`src/rtl/a51_keystream_sequencer.sv`:
```
// a51_keystream_sequencer
// Drives an external A5/1 LFSR core (R1/R2/R3 with majority clocking) through
// one burst: clear, key load, frame load, mixing, then keystream generation.
// Key bytes arrive from the PS/2 decoder; keystream bytes leave on a
// valid/ready handshake towards the LCD / seven-segment path.
//
// Ports
//   inclock        system clock, rising edge
//   resetn         asynchronous active-low reset
//   key_wr         strobe: shift key_byte into the key register (IDLE only)
//   key_byte[7:0]  key byte; the first byte written ends up in key bits [7:0]
//   frame_num      frame number, latched when start is accepted
//   start          strobe: begin a burst (IDLE only)
//   abort          return to IDLE on the next edge from any state
//   core_clear     synchronous clear of R1/R2/R3
//   core_step      advance the core one step this cycle
//   core_force_all with core_step: clock all registers, XOR core_in_bit into LSBs
//   core_in_bit    key/frame load bit
//   core_ks_bit    XOR of the core register MSBs (combinational in the core)
//   ks_byte[7:0]   keystream byte, first generated bit in bit 7
//   ks_valid       ks_byte valid, held until ks_ready
//   ks_ready       consumer accepts the byte at an edge with ks_valid high
//   busy           high whenever the sequencer is not idle
//   done           one-cycle pulse after the last byte of a burst is accepted
module a51_keystream_sequencer #(
    parameter int KEY_BITS   = 64,
    parameter int FRAME_BITS = 22,
    parameter int MIX_CYCLES = 100,
    parameter int KS_BITS    = 228
) (
    input  logic                  inclock,
    input  logic                  resetn,
    input  logic                  key_wr,
    input  logic [7:0]            key_byte,
    input  logic [FRAME_BITS-1:0] frame_num,
    input  logic                  start,
    input  logic                  abort,
    output logic                  core_clear,
    output logic                  core_step,
    output logic                  core_force_all,
    output logic                  core_in_bit,
    input  logic                  core_ks_bit,
    output logic [7:0]            ks_byte,
    output logic                  ks_valid,
    input  logic                  ks_ready,
    output logic                  busy,
    output logic                  done
);

    localparam int PHASE_MAX = (KEY_BITS > FRAME_BITS)
                             ? ((KEY_BITS > MIX_CYCLES) ? KEY_BITS : MIX_CYCLES)
                             : ((FRAME_BITS > MIX_CYCLES) ? FRAME_BITS : MIX_CYCLES);
    localparam int CNT_W  = $clog2(PHASE_MAX);
    localparam int KS_W   = $clog2(KS_BITS);
    localparam int LOAD_W = (KEY_BITS > FRAME_BITS) ? KEY_BITS : FRAME_BITS;

    typedef enum logic [3:0] {
        IDLE, CLEAR, KEY, FRAME, MIX, GEN_STEP, GEN_CAP, OUT, DONE
    } state_t;

    state_t                 state_reg;
    logic [KEY_BITS-1:0]    key_reg;
    logic [FRAME_BITS-1:0]  frame_reg;
    // Working copy of the key/frame being fed to the core, so key_reg itself
    // survives an abort in the middle of the load.
    logic [LOAD_W-1:0]      load_sr_reg;
    logic [CNT_W-1:0]       cnt_reg;
    logic [KS_W-1:0]        ks_cnt_reg;
    logic [2:0]             bit_idx_reg;
    logic [6:0]             ks_sh_reg;
    logic                   last_reg;

    logic core_clear_reg, core_step_reg, core_force_reg, core_in_reg;
    logic [7:0] ks_byte_reg;
    logic ks_valid_reg, busy_reg, done_reg;

    assign core_clear     = core_clear_reg;
    assign core_step      = core_step_reg;
    assign core_force_all = core_force_reg;
    assign core_in_bit    = core_in_reg;
    assign ks_byte        = ks_byte_reg;
    assign ks_valid       = ks_valid_reg;
    assign busy           = busy_reg;
    assign done           = done_reg;

    always_ff @(posedge inclock or negedge resetn) begin
        if (!resetn) begin
            state_reg      <= IDLE;
            key_reg        <= '0;
            frame_reg      <= '0;
            load_sr_reg    <= '0;
            cnt_reg        <= '0;
            ks_cnt_reg     <= '0;
            bit_idx_reg    <= '0;
            ks_sh_reg      <= '0;
            last_reg       <= 1'b0;
            core_clear_reg <= 1'b0;
            core_step_reg  <= 1'b0;
            core_force_reg <= 1'b0;
            core_in_reg    <= 1'b0;
            ks_byte_reg    <= '0;
            ks_valid_reg   <= 1'b0;
            busy_reg       <= 1'b0;
            done_reg       <= 1'b0;
        end else begin
            // Key bytes are only taken while idle; a byte arriving with start
            // is shifted in first, and CLEAR gives it a cycle to settle.
            if (state_reg == IDLE && key_wr)
                key_reg <= {key_byte, key_reg[KEY_BITS-1:8]};

            if (abort) begin
                state_reg      <= IDLE;
                core_clear_reg <= 1'b0;
                core_step_reg  <= 1'b0;
                core_force_reg <= 1'b0;
                core_in_reg    <= 1'b0;
                ks_valid_reg   <= 1'b0;
                busy_reg       <= 1'b0;
                done_reg       <= 1'b0;
            end else begin
                case (state_reg)
                    IDLE: begin
                        if (start) begin
                            frame_reg      <= frame_num;
                            cnt_reg        <= '0;
                            ks_cnt_reg     <= '0;
                            bit_idx_reg    <= '0;
                            last_reg       <= 1'b0;
                            core_clear_reg <= 1'b1;
                            busy_reg       <= 1'b1;
                            state_reg      <= CLEAR;
                        end
                    end
                    CLEAR: begin
                        core_clear_reg <= 1'b0;
                        core_step_reg  <= 1'b1;
                        core_force_reg <= 1'b1;
                        core_in_reg    <= key_reg[0];
                        load_sr_reg    <= LOAD_W'(key_reg >> 1);
                        cnt_reg        <= '0;
                        state_reg      <= KEY;
                    end
                    KEY: begin
                        if (cnt_reg == CNT_W'(KEY_BITS - 1)) begin
                            core_in_reg <= frame_reg[0];
                            load_sr_reg <= LOAD_W'(frame_reg >> 1);
                            cnt_reg     <= '0;
                            state_reg   <= FRAME;
                        end else begin
                            core_in_reg <= load_sr_reg[0];
                            load_sr_reg <= load_sr_reg >> 1;
                            cnt_reg     <= cnt_reg + CNT_W'(1);
                        end
                    end
                    FRAME: begin
                        if (cnt_reg == CNT_W'(FRAME_BITS - 1)) begin
                            core_force_reg <= 1'b0;
                            core_in_reg    <= 1'b0;
                            cnt_reg        <= '0;
                            state_reg      <= MIX;
                        end else begin
                            core_in_reg <= load_sr_reg[0];
                            load_sr_reg <= load_sr_reg >> 1;
                            cnt_reg     <= cnt_reg + CNT_W'(1);
                        end
                    end
                    MIX: begin
                        // core_step stays high into the first GEN_STEP
                        if (cnt_reg == CNT_W'(MIX_CYCLES - 1)) begin
                            cnt_reg   <= '0;
                            state_reg <= GEN_STEP;
                        end else begin
                            cnt_reg <= cnt_reg + CNT_W'(1);
                        end
                    end
                    GEN_STEP: begin
                        core_step_reg <= 1'b0;
                        state_reg     <= GEN_CAP;
                    end
                    GEN_CAP: begin
                        ks_sh_reg   <= {ks_sh_reg[5:0], core_ks_bit};
                        bit_idx_reg <= bit_idx_reg + 3'd1;
                        if (ks_cnt_reg != KS_W'(KS_BITS - 1))
                            ks_cnt_reg <= ks_cnt_reg + KS_W'(1);
                        if (bit_idx_reg == 3'd7 || ks_cnt_reg == KS_W'(KS_BITS - 1)) begin
                            // Left-align: a short final byte keeps its bits in
                            // the top positions; stale shifter bits fall off.
                            ks_byte_reg  <= {ks_sh_reg, core_ks_bit} << (3'd7 - bit_idx_reg);
                            ks_valid_reg <= 1'b1;
                            last_reg     <= (ks_cnt_reg == KS_W'(KS_BITS - 1));
                            state_reg    <= OUT;
                        end else begin
                            core_step_reg <= 1'b1;
                            state_reg     <= GEN_STEP;
                        end
                    end
                    OUT: begin
                        // Core stays frozen here, so stalls never lose bits.
                        if (ks_ready) begin
                            ks_valid_reg <= 1'b0;
                            if (last_reg) begin
                                done_reg  <= 1'b1;
                                state_reg <= DONE;
                            end else begin
                                core_step_reg <= 1'b1;
                                state_reg     <= GEN_STEP;
                            end
                        end
                    end
                    DONE: begin
                        done_reg  <= 1'b0;
                        busy_reg  <= 1'b0;
                        state_reg <= IDLE;
                    end
                    default: begin
                        state_reg <= IDLE;
                        busy_reg  <= 1'b0;
                    end
                endcase
            end
        end
    end

endmodule

```
`config.mk`:
```
export PLATFORM = ihp-sg13g2
export DESIGN_NAME = a51_keystream_sequencer
export DESIGN_NICKNAME = d
export VERILOG_FILES = /design/src/rtl/a51_keystream_sequencer.sv
export SDC_FILE = /design/constraint.sdc
export NUM_CORES = 1
export LEC_CHECK = 0
export BUFFER_PORTS_ARGS = -buffer_cell sg13g2_buf_2
export CAP_MARGIN = 25
export CORE_ASPECT_RATIO = 0.9
export CORE_MARGIN = 22
export CORE_UTILIZATION = 35
export DETAILED_ROUTE_END_ITERATION = 10
export HOLD_SLACK_MARGIN = 0.02
export PLACE_DENSITY_LB_ADDON = 0.12
export SLEW_MARGIN = 10
export SYNTH_ARGS = -nofsm -noshare
export SYNTH_HDL_FRONTEND = slang
export SYNTH_SLANG_ARGS = --single-unit
```
`constraint.sdc`:
```
create_clock -name inclock -period 1.2 [get_ports inclock]
set_input_delay 0.36 -clock inclock [delete_from_list [all_inputs] [get_ports inclock]]
set_output_delay 0.36 -clock inclock [all_outputs]
set_load 0.05 [all_outputs]
```
==> results of run 1 <==
[stage by stage]
step / TNS [ns] / instance area [um2]
2_1_floorplan: -0.299 / 16800
4_1_cts: -0.0757 / 20300
3_5_place_dp: -4.36 / 18700
6_report: -0.0225 / 20900
5_1_grt: -4.64 / 20900
3_3_place_gp: -3.69 / 18700
[worst max-delay path, cell delays in order (launching register included)]
cell	delay [ns]
dfrbpq_2	0.19
and4_1	0.19
nand4_1	0.10
buf_4	0.12
and2_2	0.11
buf_8	0.10
buf_16	0.08
a22oi_1	0.10
o21ai_1	0.08
[cells by family (layout without fill, tap and decap cells)]
logic type,Yosys count,count (layout),synth area share
buffers and inverters,90,339,0.0655
AND/OR/NAND/NOR,226,226,0.116
AO/OA/AOI/OAI,204,204,0.120
flip-flops,194,194,0.566
multiplexers,121,121,0.133
[Yosys cell counts]
library cell  number  share of area
dfrbpq_1         194           0.57
o21ai_1          123          0.066
mux2_1           119           0.13
nand2_1           93          0.040
a22oi_1           47          0.030
nor2_1            41          0.018
buf_2             25          0.014
nand3_1           20          0.011
inv_1             19         0.0062
buf_4             18          0.016
a21oi_1           15         0.0081
buf_1             15         0.0065
a21o_1            14          0.011
nor3_1            10         0.0054
nand2b_1           8         0.0043
buf_8              7         0.0098
nand3b_1           7         0.0053
or2_1              7         0.0038
nor4_1             6         0.0039
and2_1             5         0.0027
buf_16             5          0.014
nor2b_1            5         0.0027
a221oi_1           4         0.0035
and4_1             4         0.0035
nand4_1            4         0.0026
and3_1             3         0.0023
mux4_1             2         0.0045
nor2_2             2         0.0013
nor2b_2            2         0.0015
or3_1              2         0.0015
or4_1              2         0.0017
a21oi_2            1        0.00086
and2_2             1        0.00065
inv_2              1        0.00043
nand2_2            1        0.00065
nand2b_2           1        0.00086
nor3_2             1        0.00097
nor4_2             1         0.0013
[path summary, 6_finish.rpt]
kind,start,end
worst max-delay path,cnt_reg[1],load_sr_reg[43]
worst min-delay path,frame_num[7],frame_reg[7]
worst max register to register,cnt_reg[1],load_sr_reg[43]
worst min register to register,core_clear,core_clear
max in group asynchronous,resetn,load_sr_reg[5]
min in group asynchronous,resetn,ks_sh_reg[0]
[power breakdown]
group | internal [mW] | switching (mW) | total, mW
Combinational | 4.23 | 3.11 | 7.34
Clock | 3.96 | 2.00 | 5.96
Sequential | 12.4 | 1.20 | 13.6
[final cells by class]
cell class	count	area, um2
Sequential cell	194	9520
Multi-Input combinational cell	551	6300
Timing Repair Buffer	268	3420
Fill cell	2701	26200
Clock buffer	49	1500
Inverter	20	111
Clock inverter	2	10.9
[per-layer routing]
layer	global-route usage	up-vias	wire, um
Metal1	-	3619	-
Metal3	0.102	40	14300
Metal5	0	-	0
Metal2	0.139	3117	16000
Metal4	0.000510	0	177
[layout by cell type, fill, tap and decap left out, types with 12 or more instances in the layout]
cell type	n
nand3_1	20
buf_16	29
o21ai_1	123
buf_8	69
buf_4	34
dfrbpq_1	185
nand2_2	12
a21o_1	13
inv_1	21
a21oi_1	15
mux2_1	118
a22oi_1	47
buf_2	79
buf_1	106
nand2_1	82
nor2_1	33
[timing repair]
item	4_1_cts	5_1_grt
pin swaps	14	33
hold buffers	0	0
endpoints found under the setup margin	95	151
gates resized for setup	14	56
gates cloned	0	0
setup buffers	5	15
==> results_dict.tcl, run 1 <==
set metrics [dict create \
    status "finished with violations" \
    violations "max-fanout violations, negative setup slack" \
    maxCapViolCount 0 \
    cts.clk_slew.worst_paths_ns 0.03 \
    gp_congestion 0.492 \
    hold_viol_final 0 \
    synth-seq-cells 194 \
    antenna_found_initial 0 \
    worst_setup_path_end_kind "register" \
    drt_iter0_drc 258 \
    yosys_warnings 1 \
    grt_pass1_wl_um 49100 \
    hp-class "input port to register" \
    clock_path_buffers 3 \
    clkLatencyLatePin_ns 0.37 \
    final.setup_skew_ns 0.00832 \
    syn_avg_cell_area_um2 20.1 \
    power_mw 26.9 \
    maxSlewViolCount 0 \
    cts-root-buf "buf_8" \
    row_count 54 \
    area_growth_syn_to_layout_pct 24.3 \
    cp_max_fo 6 \
    drv_fanout 1 \
    worst_slew_pin_slew_ns 0.235 \
    cts.sinks 194 \
    syn-cell-area_mm2 0.0168 \
    grt_usage 0.0592 \
    syn_nets 872 \
    drive_gt1_frac 0.237 \
    final_cells 1084 \
    whs_path_depth 2 \
    hold_ws_ns 0.177 \
    ys_seq_area_frac 0.566 \
    critical_path_arrival_ns 1.45 \
    port_buffers 51 \
    finalWorstSetupSlack_ns -0.00806 \
    rr_worst_depth 8 \
    required_ns 1.45 \
    avgViaCountPerCell 6.25 \
    largest_register_ffs 64 \
    synth_cell_type_count 38 \
    max_freq_mhz 828 \
    ios 52 \
    grt_max_degree 17 \
    start_util 0.357 \
    die_h_um 252 \
    cts_buffers 49 \
    cts_tree "done" \
    grt_pass1_vias 7526 \
    dpl.hpwl_um 23000 \
    ir_drop_mv 34.5 \
    wire_per_inst_um 28.1 \
    period_needed_ns 1.21 \
    core_area_mm2 0.0470 \
    die_area_mm2 0.0692 \
    p_leak_nw 1810 \
    vias 6776 \
    fp.dieW_um 275 \
    grt_setup_unrepaired "yes" \
    drc 0 \
    wl_um 30500 \
    start_kind "register" \
    cts_max_level 5 \
    antennaDiodeCount 0 \
    final_core_util 0.444 \
    syn_inst 835 \
    placed_cells 1016 \
    nWellTaps 0 \
    setup_viol 5 \
    relSlewSlack 0.906 \
    grt_overflow 0 \
    dp_slack_ns -0.0926 \
    drtAntennaViolNets 0 \
    rrSetupSlack_ns -0.008 \
    critical_path_class "register to register" \
    drtPass1Iterations 4 \
    power.density_mw_per_mm2 1290 \
    min_period_over_period 1.01 \
    nets 1121 \
]
No activity file was read; power rests on OpenSTA's default activity.
==> run 2: changes to the inputs <==
--- a/config.mk
+++ b/config.mk
@@ -7,6 +7,8 @@
 export LEC_CHECK = 0
 export BUFFER_PORTS_ARGS = -buffer_cell sg13g2_buf_2
 export CAP_MARGIN = 25
+export CELL_PAD_IN_SITES_DETAIL_PLACEMENT = 1
+export CELL_PAD_IN_SITES_GLOBAL_PLACEMENT = 1
 export CORE_ASPECT_RATIO = 0.9
 export CORE_MARGIN = 22
 export CORE_UTILIZATION = 35
==> constraint.sdc (replaced) <==
create_clock -name inclock -period 1.2 [get_ports inclock]
set_input_delay 0.24 -clock inclock [delete_from_list [all_inputs] [get_ports inclock]]
set_output_delay 0.24 -clock inclock [all_outputs]
set_load 0.05 [all_outputs]
==> results_dict.tcl, run 2 (synthesis results as in run 1) <==
set metrics [dict create \
    status "finished with violations" \
    violations "max-fanout violations, negative setup slack" \
    ir_drop_mv 17.0 \
    power_mw 27.5 \
    grt_setup_unrepaired "yes" \
    area_growth_syn_to_layout_pct 26.0 \
    required_ns 1.42 \
    worst_slew_pin_slew_ns 0.229 \
    largest_register_ffs 64 \
    cts_buffers 49 \
    final.setup_skew_ns 0.00965 \
    antenna_found_initial 0 \
    drive_gt1_frac 0.269 \
    grt_usage 0.0661 \
    gp_congestion 0.493 \
    cts_max_level 5 \
    drtAntennaViolNets 0 \
    placed_cells 998 \
    cts.clk_slew.worst_paths_ns 0.03 \
    clkLatencyLatePin_ns 0.37 \
    grt_pass1_wl_um 54000 \
    hold_viol_final 0 \
    period_needed_ns 1.25 \
    critical_path_arrival_ns 1.47 \
    max_freq_mhz 800 \
    cts-root-buf "buf_8" \
    relSlewSlack 0.909 \
    grt_overflow 0 \
    fp.dieW_um 275 \
    maxCapViolCount 0 \
    dpl.hpwl_um 25500 \
    wire_per_inst_um 31.8 \
    setup_viol 43 \
    worst_setup_path_end_kind "register" \
    hold_ws_ns 0.0580 \
    vias 7063 \
    grt_pass1_vias 7843 \
    critical_path_class "register to register" \
    maxSlewViolCount 0 \
    core_area_mm2 0.0470 \
    dp_slack_ns -0.210 \
    drt_iter0_drc 249 \
    finalWorstSetupSlack_ns -0.0495 \
    layout_commonest_cell "dfrbpq_1" \
    nFillCells 3010 \
    grt_max_degree 17 \
    cp_max_fo 8 \
    wl_um 34800 \
    drtPass1Iterations 4 \
    port_buffers 51 \
    p_leak_nw 1700 \
    min_period_over_period 1.04 \
    drv_fanout 1 \
    nets 1131 \
    final_cells 1094 \
    final_area_mm2 0.0212 \
    antennaDiodeCount 0 \
    ios 52 \
    nWellTaps 0 \
    cts.sinks 194 \
    start_util 0.357 \
    row_count 54 \
    die_area_mm2 0.0692 \
    dpl_cell_area_mm2 0.0181 \
    die_h_um 252 \
    final_cell_mix "186 x dfrbpq_1, 123 x o21ai_1, 119 x mux2_1" \
    clock_path_buffers 3 \
    avgViaCountPerCell 6.46 \
    power.density_mw_per_mm2 1300 \
    drc 0 \
    hp-class "input port to register" \
    start_kind "register" \
    cts_tree "done" \
]
## run 2: cell types whose count changed in the layout (fill, tap and decap cells not counted), moves of 12 or more
| cell | change |
|---|---|
| buf_4 | -13 |
| nand2_2 | +32 |
| nand2_1 | -32 |
| buf_2 | +12 |
## run 2: what timing repair did
action                     4_1_cts  5_1_grt
hold endpoints to repair         0        4
setup endpoints to repair      113      155
setup buffers                   22       22
pin swaps                       18       34
hold buffers                     0        4
gates resized for setup         58      108
## run 2: worst max-delay path: stages (launching register included)
cell      delay, ns
dfrbpq_1       0.18
nor2b_2        0.13
and4_1         0.21
a21o_1         0.14
buf_8          0.10
buf_16         0.08
buf_16         0.08
buf_8          0.07
nand2_2        0.05
o21ai_1        0.06
## run 2: power by group
group          switching (mW)  internal [mW]  total (mW)
clock                    2.03           3.96        5.99
combinational            3.41           4.42        7.83
sequential               1.28           12.4        13.7
## run 2: cell type report
cell class / instances / area, um2 / area share
inverters: 20 / 118 / 0.00558
repair buffers: 278 / 3550 / 0.168
clock buffers: 49 / 1500 / 0.0711
clock inverters: 2 / 10.9 / 0.000515
flip-flops and latches: 194 / 9520 / 0.450
multi-input cells: 551 / 6450 / 0.305
## run 2: stage by stage
step | TNS (ns) | util
2_1_floorplan | -0.299 | -
6_report | -0.606 | 0.450
5_1_grt | -7.10 | 0.450
3_5_place_dp | -3.29 | 0.385
3_3_place_gp | -1.14 | 0.385
4_1_cts | -0.242 | 0.430
## run 2: per-layer routing
metal / track usage / wire length, um
Metal4: 0.000446 / 398
Metal3: 0.107 / 15300
Metal2: 0.164 / 19100
Metal5: 0 / 0
## run 2: worst paths after layout
kind                              endpoint     startpoint  slack (ns)  cells past startpoint
max reg2reg                load_sr_reg[23]     cnt_reg[4]       -0.05                      9
max                        load_sr_reg[23]     cnt_reg[4]       -0.05                      9
min reg2reg                     ks_byte[7]     ks_byte[7]        0.28                      2
min in group asynchronous   load_sr_reg[3]         resetn        0.27                      2
max in group asynchronous    frame_reg[14]         resetn        0.60                      3
min                          frame_reg[21]  frame_num[21]        0.06                      2
==> run 3: changes to the inputs <==
--- a/config.mk
+++ b/config.mk
@@ -15,6 +15,7 @@
 export DETAILED_ROUTE_END_ITERATION = 10
 export HOLD_SLACK_MARGIN = 0.02
 export PLACE_DENSITY_LB_ADDON = 0.12
+export SETUP_SLACK_MARGIN = 0.05
 export SLEW_MARGIN = 10
 export SYNTH_ARGS = -nofsm -noshare
 export SYNTH_HDL_FRONTEND = slang
==> results_dict.tcl, run 3 (synthesis results as in run 1) <==
set metrics [dict create \
    required_ns 1.44 \
    switching_power_mw 7.02 \
    hold_viol_final 0 \
    nWellTaps 0 \
    hp-class "input port to register" \
    ios 52 \
    grt_usage 0.0682 \
    wire_per_inst_um 32.3 \
    start_kind "register" \
    grt_overflow 0 \
    status "finished with violations" \
    power.density_mw_per_mm2 1300 \
    timing.rr.start "state_reg[2]" \
    maxSlewViolCount 0 \
    cts_tree "done" \
    vias 7150 \
    cts_hold_buf 0 \
    nets 1157 \
    grt_max_degree 17 \
    worst_setup_path_end_kind "register" \
    p_sw_frac 0.241 \
    start_util 0.357 \
    rr_worst_depth 8 \
    min_period_over_period 1.03 \
    fin_setup_tns_ns -0.144 \
    dp_slack_ns -0.166 \
    cts.clk_slew.worst_paths_ns 0.03 \
    layout_commonest_cell "dfrbpq_1" \
    final_core_util 0.475 \
    finalWorstSetupSlack_ns -0.0332 \
    whs_path_depth 2 \
    cts_buffers 49 \
    maxCapViolCount 0 \
    antennaDiodeCount 0 \
    cp.buffers_inverters 3 \
    critical_path_class "register to register" \
    cts-root-buf "buf_8" \
    critical_path_arrival_ns 1.47 \
    core_area_mm2 0.0470 \
    r2r_end "load_sr_reg[50]" \
    cts.sinks 194 \
    internal_power_mw 22.1 \
    wl_um 36100 \
    drive_gt1_frac 0.284 \
    grt_setup_unrepaired "yes" \
    drv_fanout 1 \
    max_freq_mhz 811 \
    grt_pass1_wl_um 55600 \
    hold_end "frame_reg[6]" \
    worst_slew_pin_slew_ns 0.237 \
    hold_ws_ns 0.0578 \
    seq_power_share 0.471 \
    gp_congestion 0.490 \
    drtAntennaViolNets 0 \
    largest_register_ffs 64 \
    power_mw 29.1 \
    grt_pass1_vias 7902 \
    ir_drop_mv 30.0 \
    comb_power_share 0.324 \
    fp.dieW_um 275 \
    rrSetupSlack_ns -0.03 \
    setup_viol 15 \
    clock_path_buffers 3 \
    drc 0 \
    die_area_mm2 0.0692 \
    dpl.hpwl_um 25900 \
    min-delay-start "frame_num[6]" \
    die_h_um 252 \
    cp_max_fo 8 \
    relSlewSlack 0.905 \
    slowest_stage "dfrbpq_2" \
    crit_top_cell "and2_2" \
    drt_iter0_drc 239 \
    violations "max-fanout violations, negative setup slack" \
    clock_power_share 0.205 \
    clkLatencyLatePin_ns 0.37 \
    drtPass1Iterations 4 \
    port_buffers 51 \
    final.setup_skew_ns 0.00466 \
    cts_max_level 5 \
    path_cells "nor2_2 > buf_2 > and2_2 > and2_2 > buf_8 > buf_16 > a22oi_1 > o21ai_1" \
    area_growth_syn_to_layout_pct 32.9 \
    final_cell_mix "184 x dfrbpq_1, 123 x o21ai_1, 119 x mux2_1" \
    row_count 54 \
    p_leak_nw 1660 \
    cpPeakStageDelay_ns 0.21 \
    cp_top_family "simple AND/OR/NAND/NOR gates" \
    period_needed_ns 1.23 \
    antenna_found_initial 0 \
    avgViaCountPerCell 6.38 \
]
run 3: changes by cell type in the layout (fill, tap and decap cells not counted), moves of 6 or more:
| cell | before | now |
|---|---|---|
| buf_1 | 111 | 117 |
| buf_16 | 32 | 53 |
| buf_2 | 91 | 85 |
| buf_8 | 68 | 82 |
| nand2_1 | 50 | 63 |
| nand2_2 | 44 | 31 |
run 3: worst max path at each step:
stage                 start              end  slack (ns)  depth (start not counted)
6_report       state_reg[2]  load_sr_reg[50]       -0.03                          8
5_1_grt          cnt_reg[0]     state_reg[0]       -0.11                          6
4_1_cts          cnt_reg[3]  load_sr_reg[50]       -0.01                          8
3_5_place_dp     cnt_reg[0]   load_sr_reg[5]       -0.17                          7
3_3_place_gp   state_reg[0]       key_reg[5]       -0.09                          8
2_1_floorplan    cnt_reg[1]  load_sr_reg[22]      0.0004                         10
run 3: metal layers:
metal,track usage,routed length [um]
Metal5,0,31
Metal4,0,193
Metal3,0.109,15800
Metal2,0.171,20100
run 3: power groups by stage:
stage	Clock, mW	Sequential [mW]	Combinational, mW
after floorplan	0	13.2	4.68
after global placement	0	13.7	6.41
after detailed placement	0	13.8	6.63
after CTS	6.04	13.7	7.81
after global routing	6.33	14.0	10.1
final	5.98	13.7	9.42
run 3: worst reg2reg max path, stage by stage, from the launching register on:
cell	delay, ns
dfrbpq_2	0.21
nor2_2	0.11
buf_2	0.11
and2_2	0.14
and2_2	0.17
buf_8	0.11
buf_16	0.07
a22oi_1	0.06
o21ai_1	0.12
run 3: timing repair:
item,CTS,global route
pin swaps,48,60
setup endpoints to repair,181,181
setup buffers,34,35
resized for setup,106,116
run 3: final cells by class:
| type | instances | area [um2] |
|---|---|---|
| Inverter | 20 | 118 |
| Multi-Input combinational cell | 551 | 6480 |
| Timing Repair Buffer | 304 | 4690 |
| Clock inverter | 2 | 10.9 |
| Sequential cell | 194 | 9520 |
| Fill cell | 2926 | 24700 |
| Clock buffer | 49 | 1500 |
run 3: through the flow:
step | instances | cell area, um2
floorplan | 835 | 16800
global placement | 1005 | 18400
detailed placement | 1006 | 18400
CTS | 1088 | 20900
global route | 1120 | 22300
finish | 1120 | 22300
